**config.mk**
```make
export PLATFORM = ihp-sg13g2
export DESIGN_NAME = seq_chunk_adder
export DESIGN_NICKNAME = d
export VERILOG_FILES = /design/src/rtl/seq_chunk_adder.sv
export SDC_FILE = /design/constraint.sdc
export NUM_CORES = 1
export LEC_CHECK = 0
export BUFFER_PORTS_ARGS = -buffer_cell sg13g2_buf_2
export CAP_MARGIN = 30
export CORE_UTILIZATION = 55
export CTS_BUF_LIST = sg13g2_buf_4 sg13g2_buf_8
export DETAILED_ROUTE_END_ITERATION = 7
export MAX_ROUTING_LAYER = Metal4
export PLACE_DENSITY_LB_ADDON = 0.05
export SLEW_MARGIN = 10
export SYNTH_ARGS = -nofsm -noshare
export SYNTH_HDL_FRONTEND = slang
export SYNTH_SLANG_ARGS = --single-unit
export TNS_END_PERCENT = 1
```
**constraint.sdc**
```tcl
create_clock -name clk -period 4.3 [get_ports clk]
set_input_delay 0.645 -clock clk [delete_from_list [all_inputs] [get_ports clk]]
set_output_delay 0.645 -clock clk [all_outputs]
set_load 0.01 [all_outputs]
```
**src/rtl/seq_chunk_adder.sv**
```systemverilog
// -----------------------------------------------------------------------------
// seq_chunk_adder
//   Multi-cycle adder for the multi-cycle ALU. Adds two WIDTH-bit operands
//   CHUNK bits per clock, least-significant slice first, carrying between
//   slices in a register. The combinational carry chain is therefore CHUNK
//   bits long instead of WIDTH.
//
//   Optional feature macro: SEQ_ADDER_SUB_EN
//     defined   : adds the 'sub' port; sub=1 computes in1 + ~in2 + 1
//                 (c_in ignored, c_out=1 means no borrow).
//     undefined : addition only, no 'sub' port.
//
// Ports
//   clk    in   rising-edge clock
//   rst    in   asynchronous active-high reset
//   start  in   operation request, sampled only in IDLE
//   in1    in   operand A, captured when start is accepted
//   in2    in   operand B, captured when start is accepted
//   c_in   in   carry into bit 0, captured when start is accepted
//   sub    in   subtract select (only with SEQ_ADDER_SUB_EN)
//   busy   out  high while in RUN or DONE
//   done   out  one-cycle pulse, result valid
//   sum    out  result, held until the next operation completes
//   c_out  out  carry out of bit WIDTH-1
//   ovf    out  two's-complement signed overflow
// -----------------------------------------------------------------------------
module seq_chunk_adder #(
   parameter int WIDTH = 32,
   parameter int CHUNK = 8
) (
   input  logic             clk,
   input  logic             rst,
   input  logic             start,
   input  logic [WIDTH-1:0] in1,
   input  logic [WIDTH-1:0] in2,
   input  logic             c_in,
`ifdef SEQ_ADDER_SUB_EN
   input  logic             sub,
`endif
   output logic             busy,
   output logic             done,
   output logic [WIDTH-1:0] sum,
   output logic             c_out,
   output logic             ovf
);

   localparam int NCHUNK = WIDTH / CHUNK;
   // Slice index needs at least one bit even when NCHUNK == 1.
   localparam int KW = (NCHUNK > 1) ? $clog2(NCHUNK) : 1;
   localparam logic [KW-1:0] K_LAST = KW'(NCHUNK - 1);

   if ((WIDTH % CHUNK) != 0 || CHUNK <= 0) begin : g_bad_chunk
      $error("seq_chunk_adder: WIDTH must be an integer multiple of CHUNK");
   end

   typedef enum logic [1:0] {
      S_IDLE,
      S_RUN,
      S_DONE
   } state_t;

   state_t           state_q;
   logic [WIDTH-1:0] a_q;
   logic [WIDTH-1:0] b_q;      // effective B operand (inverted for subtract)
   logic [WIDTH-1:0] acc_q;
   logic             carry_q;
   logic [KW-1:0]    k_q;
   logic             busy_q;
   logic             done_q;
   logic [WIDTH-1:0] sum_q;
   logic             c_out_q;
   logic             ovf_q;

   logic [CHUNK-1:0] a_slice;
   logic [CHUNK-1:0] b_slice;
   logic [CHUNK:0]   slice_sum;
   logic [WIDTH-1:0] acc_d;
   logic [WIDTH-1:0] b_cap;
   logic             carry_cap;

   // Operand conditioning at capture time.
`ifdef SEQ_ADDER_SUB_EN
   assign b_cap     = sub ? ~in2 : in2;
   assign carry_cap = sub ? 1'b1 : c_in;
`else
   assign b_cap     = in2;
   assign carry_cap = c_in;
`endif

   // Slice select and one CHUNK-wide add; the loop is a mux on k_q.
   always_comb begin
      // NOTE: every always_comb output gets a default first so no path can
      // leave it unassigned and infer a latch.
      a_slice = '0;
      b_slice = '0;
      acc_d   = acc_q;
      for (int i = 0; i < NCHUNK; i++) begin
         if (k_q == KW'(i)) begin
            a_slice = a_q[i*CHUNK +: CHUNK];
            b_slice = b_q[i*CHUNK +: CHUNK];
         end
      end
      slice_sum = {1'b0, a_slice} + {1'b0, b_slice} + {{CHUNK{1'b0}}, carry_q};
      for (int i = 0; i < NCHUNK; i++) begin
         if (k_q == KW'(i)) begin
            acc_d[i*CHUNK +: CHUNK] = slice_sum[CHUNK-1:0];
         end
      end
   end

   // NOTE: the operand and accumulator registers are plain flops, not a memory,
   // so they are cleared on reset along with the control state.
   always_ff @(posedge clk or posedge rst) begin
      if (rst) begin
         state_q <= S_IDLE;
         a_q     <= '0;
         b_q     <= '0;
         acc_q   <= '0;
         carry_q <= 1'b0;
         k_q     <= '0;
         busy_q  <= 1'b0;
         done_q  <= 1'b0;
         sum_q   <= '0;
         c_out_q <= 1'b0;
         ovf_q   <= 1'b0;
      end else begin
         // NOTE: non-blocking assignments so every register samples the values
         // from before this edge, independent of statement order.
         done_q <= 1'b0;
         case (state_q)
            S_IDLE: begin
               if (start) begin
                  a_q     <= in1;
                  b_q     <= b_cap;
                  carry_q <= carry_cap;
                  acc_q   <= '0;
                  k_q     <= '0;
                  busy_q  <= 1'b1;
                  state_q <= S_RUN;
               end
            end
            S_RUN: begin
               acc_q   <= acc_d;
               carry_q <= slice_sum[CHUNK];
               if (k_q == K_LAST) begin
                  // Outputs change only here, so they never show partial sums.
                  sum_q   <= acc_d;
                  c_out_q <= slice_sum[CHUNK];
                  ovf_q   <= (a_q[WIDTH-1] == b_q[WIDTH-1]) &&
                             (acc_d[WIDTH-1] != a_q[WIDTH-1]);
                  done_q  <= 1'b1;
                  state_q <= S_DONE;
               end else begin
                  k_q <= k_q + KW'(1);
               end
            end
            S_DONE: begin
               busy_q  <= 1'b0;
               state_q <= S_IDLE;
            end
            default: begin
               busy_q  <= 1'b0;
               state_q <= S_IDLE;
            end
         endcase
      end
   end

   assign busy  = busy_q;
   assign done  = done_q;
   assign sum   = sum_q;
   assign c_out = c_out_q;
   assign ovf   = ovf_q;

endmodule

```
==> results of run 1 <==
## Yosys cell counts
library cell / number / area share (%)
and3_1: 1 / 0.12
buf_1: 20 / 1.4
nand2b_1: 2 / 0.17
dfrbpq_1: 129 / 60
xor2_1: 9 / 1.2
a21oi_2: 1 / 0.14
nor3_1: 2 / 0.17
a221oi_1: 2 / 0.28
nor2_1: 16 / 1.1
a21oi_1: 4 / 0.34
mux2_1: 89 / 15
o21ai_1: 34 / 2.9
nand2_1: 35 / 2.4
nand3_1: 9 / 0.78
xnor2_1: 9 / 1.2
nor2b_1: 3 / 0.26
mux4_1: 16 / 5.8
inv_1: 14 / 0.72
buf_8: 3 / 0.67
nor4_1: 1 / 0.10
nand2_2: 1 / 0.10
a22oi_1: 20 / 2.1
and2_1: 10 / 0.86
a21o_1: 9 / 1.1
buf_2: 4 / 0.34
or2_1: 2 / 0.17
or3_1: 1 / 0.12
## state kept, by name, indices dropped and copies added, names as in the netlist, 2 cells and up
register,cells
a_q,32
acc_q,24
b_q,32
k_q,2
state_q,2
sum,32
## routing by layer
metal,vias up,wire [um],GRT usage [%]
Metal1,2064,-,-
Metal2,1847,9780,21.6
Metal3,75,8600,13.5
Metal4,0,460,0
Metal5,-,0,-
## stage by stage
stage          hold WS [ns]  util, %
6_report              0.289     66.2
3_5_place_dp          0.281     61.6
5_1_grt               0.304     66.2
2_1_floorplan         0.263        -
3_3_place_gp          0.274     61.6
4_1_cts               0.295     66.2
## cell families after synthesis
family,synth area share [%]
AO/OA/AOI/OAI,6.84
AND/OR/NAND/NOR,6.38
buffers and inverters,3.12
flip-flops,60.0
XOR/XNOR,2.48
multiplexers,21.1
## worst reg2reg max path: stages (launching register included)
cell and delay (ns):
dfrbpq_1 0.28, buf_1 0.19, buf_1 0.30, mux4_1 0.26, o21ai_1 0.17, a221oi_1 0.13
o21ai_1 0.30, a21oi_2 0.15, xnor2_1 0.20, o21ai_1 0.13
## worst min-delay path by stage
stage          slack, ns   endpoint  cells after the start  startpoint
3_5_place_dp        0.28  acc_q[11]                      2   acc_q[11]
2_1_floorplan       0.26  acc_q[10]                      2   acc_q[10]
6_report            0.29  acc_q[11]                      2   acc_q[11]
3_3_place_gp        0.27   acc_q[8]                      2    acc_q[8]
5_1_grt             0.30  acc_q[10]                      2   acc_q[10]
4_1_cts             0.29  acc_q[10]                      2   acc_q[10]
## layout make-up
| class | count | area, um2 |
|---|---|---|
| multi-input cells | 276 | 3880 |
| fillers | 862 | 6330 |
| clock inverters | 1 | 5.44 |
| inverters | 14 | 76.2 |
| clock buffers | 49 | 856 |
| repair buffers | 151 | 1280 |
| flip-flops and latches | 129 | 6320 |
==> flow_summary_export.csv, run 1 <==
group,metric,value,unit
status,status,"finished with violations",
status,violations,"max-fanout violations",
routing,vias_per_cell,6.43,
cts,cts-htree-levels,5,
yosys,yosys_warnings,1,
global_route,antenna_found_initial,0,
setup_path,r2r-start,"k_q[0]",
finish,final_common_cell,"dfrbpq_1",
sta,min_period,2.23,ns
setup_path,worstPathMaxFanout,8,
sta,hold_viol,0,
yosys,ys_ff_latch,129,
finish,area_growth,18.0,%
setup_path,cp_top_family,"compound AO/OA/AOI/OAI gates",
floorplanning,die_w,173,um
sta,slew_headroom,85.8,%
cts,clockRootBuffer,"buf_4",
setup_path,crit_path_max_incr_delay,0.30,ns
setup_path,r2r_setup_slack,2.07,ns
setup_path,worstSetupStartpointType,"flop",
sta,timing.fmax,448,MHz
setup_path,worst-path-buf-inv,2,
cts,cts.repair.resized,0,
placement,dpl_cell_area,11600,um2
routing,wl_per_cell,30.4,um
sta,drv_slew,0,
setup_path,cp-startpoint,"k_q[0]",
setup_path,cpMostUsedCell,"o21ai_1",
global_route,grt_pass1_vias,4342,
routing,dr.pass1.iters,4,
yosys,ys_types,27,
cts,clockBufferDepth,3,
setup_path,worstPathRequired,4.60,ns
placement,gp_congestion,0.659,
cts,postCtsSetupRepairBufs,0,
setup_path,critPathArrivalTime,2.53,ns
finish,design_area,12400,um2
placement,port_buffers,103,
setup_path,cp_slowest_cell,"buf_1",
yosys,synth.avg_cell_area,23.6,um2
setup_path,reg2reg_to,"acc_q[6]",
sta,worst_pin_slew,0.356,ns
setup_path,cp-end-kind,"flop",
cts,cts_tree,"built",
finish,fin_cells,620,
yosys,synth_area,10500,um2
floorplanning,fp-row-count,36,
finish,final_cell_mix,"129 x dfrbpq_1, 103 x buf_2, 89 x mux2_1, 48 x buf_1, 35 x nand2_1",
placement,dp_hpwl,14.3,mm
flow_run,cap_violations,0,
yosys,ys_seq_area_share,60.0,%
global_route,grt_first_pass_wirelength,29.4,mm
routing,drc_errors,0,
routing,antenna_left,0,
sta,rsz0062_at_grt,"no",
routing,routed_wl,18.8,mm
sta,setup_tns,0,ns
setup_path,crit_path_end,"acc_q[6]",
finish,n_antenna_cell,0,
finish,layout.nets,689,
cts,clk_pin_slew,0.04,ns
floorplanning,die_h,173,um
sta,period_share,51.9,%
cts,cts_buffers,49,
floorplanning,taps,0,
cts,cts.sinks,129,
yosys,synth_cells,446,
floorplanning,io_pins,104,
floorplanning,core,18700,um2
routing,drtIter0Drc,276,
global_route,grt_use_total,11.9,%
placement,post-place-ws,2.09,ns
sta,setup_ws,2.07,ns
hold_path,holdCritPathClass,"flop to flop",
cts,clock_latency,0.43,ns
cts,cts_hold_buffers,0,
setup_path,crit_type,"flop to flop",
placement,dp_cells,570,
floorplanning,start_util,56.1,%
sta,setup_violations,0,
finish,drive_gt1_share,24.8,%
setup_path,worstSetupPathDepth,9,
setup_path,reg2reg_depth,9,
sta,fanout_violations,1,
setup_path,worstPathCellList,"buf_1 > buf_1 > mux4_1 > o21ai_1 > a221oi_1 > o21ai_1 > a21oi_2 > xnor2_1 > o21ai_1",
global_route,grt_max_degree,17,
global_route,grt.overflow.total,0,
routing,num_vias,3986,
yosys,synth_nets,514,
floorplanning,die-area,30000,um2
sta,fin_skew,0.00696,ns
Power of run 1 is left out: the tool's default activity adds up to more than one toggle a clock period on the data nets, which glitch-free logic cannot reach.
==> run 2, diff against run 1 <==
--- a/config.mk
+++ b/config.mk
@@ -7,7 +7,7 @@
 export LEC_CHECK = 0
 export BUFFER_PORTS_ARGS = -buffer_cell sg13g2_buf_2
 export CAP_MARGIN = 30
-export CORE_UTILIZATION = 55
+export CORE_UTILIZATION = 51
 export CTS_BUF_LIST = sg13g2_buf_4 sg13g2_buf_8
 export DETAILED_ROUTE_END_ITERATION = 7
 export MAX_ROUTING_LAYER = Metal4
==> constraint.sdc (replaced) <==
create_clock -name clk -period 1.9 [get_ports clk]
set_input_delay 0.285 -clock clk [delete_from_list [all_inputs] [get_ports clk]]
set_output_delay 0.285 -clock clk [all_outputs]
set_load 0.01 [all_outputs]
==> flow_summary_export.csv, run 2 (synthesized netlist as in run 1, its figures left out) <==
group,metric,value,unit
sta,timing.fmax,577,MHz
finish,area_growth,22.1,%
placement,dp_hpwl,14.6,mm
cts,cts_hold_buffers,0,
sta,drv_slew,0,
routing,drc_errors,0,
setup_path,worstPathRequired,2.06,ns
global_route,antenna_found_initial,0,
setup_path,worstSetupStartpointType,"flop",
cts,cts_buffers,49,
placement,gp_congestion,0.648,
sta,fin_skew,0.0100,ns
floorplanning,taps,0,
finish,fin_cells,633,
cts,clockBufferDepth,3,
routing,routed_wl,19.1,mm
floorplanning,die_w,179,um
routing,drtIter0Drc,169,
sta,slew_headroom,84.5,%
sta,hold_viol,0,
setup_path,worstPathMaxFanout,6,
finish,n_antenna_cell,0,
status,status,"finished with violations",
cts,cts.sinks,129,
global_route,grt_first_pass_wirelength,29.9,mm
hold_path,holdCritPathClass,"primary input to flop",
finish,final_core_util,64.3,%
setup_path,cp-end-kind,"flop",
finish,final_common_cell,"dfrbpq_1",
routing,num_vias,3878,
routing,vias_per_cell,6.13,
placement,dp_cells,581,
floorplanning,core,20000,um2
floorplanning,io_pins,104,
cts,clk_pin_slew,0.03,ns
routing,dr.pass1.iters,4,
sta,min_period,1.73,ns
sta,setup_violations,0,
setup_path,critPathArrivalTime,1.90,ns
finish,drive_gt1_share,25.9,%
floorplanning,die-area,31900,um2
sta,whs,0.175,ns
finish,final_cell_mix,"128 x dfrbpq_1, 108 x buf_2, 89 x mux2_1, 54 x buf_1, 50 x buf_8",
setup_path,r2r_setup_slack,0.17,ns
floorplanning,fp-row-count,37,
floorplanning,die_h,179,um
placement,port_buffers,103,
status,violations,"max-fanout violations",
setup_path,crit_type,"flop to flop",
global_route,grt.overflow.total,0,
flow_run,cap_violations,0,
global_route,grt_max_degree,17,
sta,period_share,91.3,%
global_route,grt_pass1_vias,4354,
sta,fanout_violations,1,
floorplanning,start_util,52.6,%
cts,cts_tree,"built",
global_route,grt_use_total,11.4,%
cts,cts-htree-levels,5,
sta,worst_pin_slew,0.388,ns
routing,antenna_left,0,
sta,rsz0062_at_grt,"no",
routing,wl_per_cell,30.2,um
finish,layout.nets,702,
cts,clockRootBuffer,"buf_8",
cts,clock_latency,0.30,ns
[run 2: repair_timing]
action	4_1_cts	5_1_grt
pin swaps	1	0
endpoints found under the hold margin	0	0
setup buffers	2	0
resized for setup	0	2
endpoints found under the setup margin	4	7
[run 2: area by class of cell]
type                            count  area, um2
Timing Repair Buffer              164       1410
Sequential cell                   129       6320
Multi-Input combinational cell    276       3880
Clock buffer                       49       1160
Clock inverter                      1       5.44
Inverter                           14       78.0
Fill cell                         922       7150
[run 2: worst paths after layout]
| kind | start | cells after the start | to |
|---|---|---|---|
| max | k_q[1] | 9 | acc_q[5] |
| min | in2[22] | 2 | b_q[22] |
| max reg2reg | k_q[1] | 9 | acc_q[5] |
| min reg2reg | acc_q[11] | 2 | acc_q[11] |
| max in group asynchronous | rst | 5 | b_q[7] |
| min in group asynchronous | rst | 3 | sum[26] |
[run 2: through the flow]
| step | setup TNS (ns) | setup slack (ns) | cell area [um2] |
|---|---|---|---|
| finish | 0 | 0.166 | 12900 |
| global route | 0 | 0.0543 | 12900 |
| CTS | 0 | 0.106 | 12800 |
| detailed placement | -0.118 | -0.0362 | 11700 |
| global placement | 0 | 0.0866 | 11700 |
| floorplan | 0 | 0.278 | 10500 |
[run 2: routing by layer]
| layer | routed length [um] | global-route usage, % |
|---|---|---|
| Metal5 | 0 | - |
| Metal4 | 157 | 0 |
| Metal2 | 9920 | 19.3 |
| Metal3 | 9030 | 14.1 |
[run 2: critical path, stage by stage, from the launching register on]
cell and delay [ns]:
dfrbpq_2 0.24, mux4_1 0.31, o21ai_1 0.18, a221oi_1 0.15, o21ai_1 0.20, buf_2 0.14, buf_1 0.08, xnor2_1 0.11
a22oi_1 0.09, o21ai_1 0.10
Power of run 2 is left out for the same reason.
==> run 3, diff against run 2 <==
--- a/config.mk
+++ b/config.mk
@@ -7,8 +7,10 @@
 export LEC_CHECK = 0
 export BUFFER_PORTS_ARGS = -buffer_cell sg13g2_buf_2
 export CAP_MARGIN = 30
+export CORE_MARGIN = 30
 export CORE_UTILIZATION = 51
 export CTS_BUF_LIST = sg13g2_buf_4 sg13g2_buf_8
+export CTS_CLUSTER_DIAMETER = 80
 export DETAILED_ROUTE_END_ITERATION = 7
 export MAX_ROUTING_LAYER = Metal4
 export PLACE_DENSITY_LB_ADDON = 0.05
==> constraint.sdc (replaced) <==
create_clock -name clk -period 1.9 [get_ports clk]
set_input_delay 0.285 -clock clk [delete_from_list [all_inputs] [get_ports clk]]
set_output_delay 0.285 -clock clk [all_outputs]
set_load 0.005 [all_outputs]
==> flow_summary_export.csv, run 3 (synthesized netlist as in run 1, its figures left out) <==
group,metric,value,unit
status,status,"finished with violations",
status,violations,"max-fanout violations",
finish,fin_cells,637,
sta,whs,0.176,ns
global_route,grt_use_total,8.92,%
sta,worst_pin_slew,0.349,ns
global_route,grt.overflow.total,0,
flow_run,cap_violations,0,
finish,drive_gt1_share,25.7,%
routing,dr.pass1.iters,4,
cts,clock_latency,0.30,ns
finish,area_growth,22.7,%
setup_path,worstPathRequired,2.06,ns
routing,drc_errors,0,
cts,cts_tree,"built",
setup_path,cp-end-kind,"flop",
finish,final_core_util,64.5,%
sta,setup_tns,0,ns
sta,hold_viol,0,
routing,antenna_left,0,
sta,drv_slew,0,
global_route,grt_max_degree,17,
global_route,grt_pass1_vias,4370,
finish,final_common_cell,"dfrbpq_1",
cts,clockRootBuffer,"buf_8",
floorplanning,die_h,204,um
setup_path,worstPathMaxFanout,7,
hold_path,holdCritPathClass,"primary input to flop",
floorplanning,io_pins,104,
global_route,antenna_found_initial,0,
setup_path,worstSetupStartpointType,"flop",
sta,fanout_violations,1,
sta,rsz0062_at_grt,"no",
sta,timing.fmax,565,MHz
routing,num_vias,3943,
cts,postCtsSetupRepairBufs,0,
finish,layout.nets,706,
cts,cts_buffers,49,
setup_path,critPathArrivalTime,1.93,ns
cts,clk_pin_slew,0.02,ns
routing,drtIter0Drc,122,
placement,dp_cells,585,
cts,cts.repair.resized,0,
floorplanning,fp-row-count,37,
setup_path,crit_type,"flop to flop",
cts,clockBufferDepth,3,
floorplanning,die_w,204,um
cts,cts.sinks,129,
routing,routed_wl,19.9,mm
routing,wl_per_cell,31.3,um
floorplanning,core,20000,um2
finish,n_antenna_cell,0,
sta,setup_violations,0,
sta,fin_skew,0.00718,ns
sta,period_share,93.2,%
sta,min_period,1.77,ns
finish,final_cell_mix,"129 x dfrbpq_1, 106 x buf_2, 89 x mux2_1, 56 x buf_1, 51 x buf_8",
floorplanning,taps,0,
placement,dp_hpwl,15.5,mm
placement,port_buffers,103,
routing,vias_per_cell,6.19,
cts,cts-htree-levels,5,
floorplanning,die-area,41500,um2
global_route,grt_first_pass_wirelength,30.3,mm
cts,cts_hold_buffers,0,
floorplanning,start_util,52.6,%
sta,slew_headroom,86.1,%
placement,gp_congestion,0.657,
run 3: changes by cell type in the layout (fill, tap and decap cells not counted), sizes merged:
cell	change
buf	+4
run 3: layout make-up:
cell class / count / area (um2)
Fill cell: 950 / 7100
Sequential cell: 129 / 6320
Multi-Input combinational cell: 276 / 3880
Timing Repair Buffer: 168 / 1470
Clock buffer: 49 / 1160
Inverter: 14 / 78.0
Clock inverter: 1 / 5.44
run 3: final timing paths:
path | slack, ns | endpoint | depth (start not counted) | start
min reg2reg | 0.28 | acc_q[10] | 2 | acc_q[10]
min in group asynchronous | 0.26 | sum[30] | 2 | rst
max | 0.13 | acc_q[15] | 8 | k_q[1]
min | 0.18 | b_q[28] | 2 | in2[28]
max reg2reg | 0.13 | acc_q[15] | 8 | k_q[1]
max in group asynchronous | 1.12 | b_q[23] | 4 | rst
run 3: through the flow:
step	area (um2)	worst slack, ns
2_1_floorplan	10500	0.278
3_3_place_gp	11700	0.134
3_5_place_dp	11700	0.0379
4_1_cts	12900	0.0234
5_1_grt	12900	0.000798
6_report	12900	0.129
run 3: worst max-delay path, stage by stage, from the launching register on:
cell      delay (ns)
dfrbpq_1        0.20
buf_2           0.15
buf_2           0.19
mux4_1          0.30
xnor2_1         0.20
o21ai_1         0.11
nor3_1          0.21
nand2_2         0.15
o21ai_1         0.12
run 3: routing by layer:
layer   routed length [um]  share of wire, %  up-vias  GRT usage [%]
Metal1                   -                 -     2102              -
Metal2                9910                50     1765           14.8
Metal3                9490                48       76           11.3
Metal4                 530               2.7        0              0
Metal5                   0                 0        -              -
Power of run 3 is left out for the same reason.
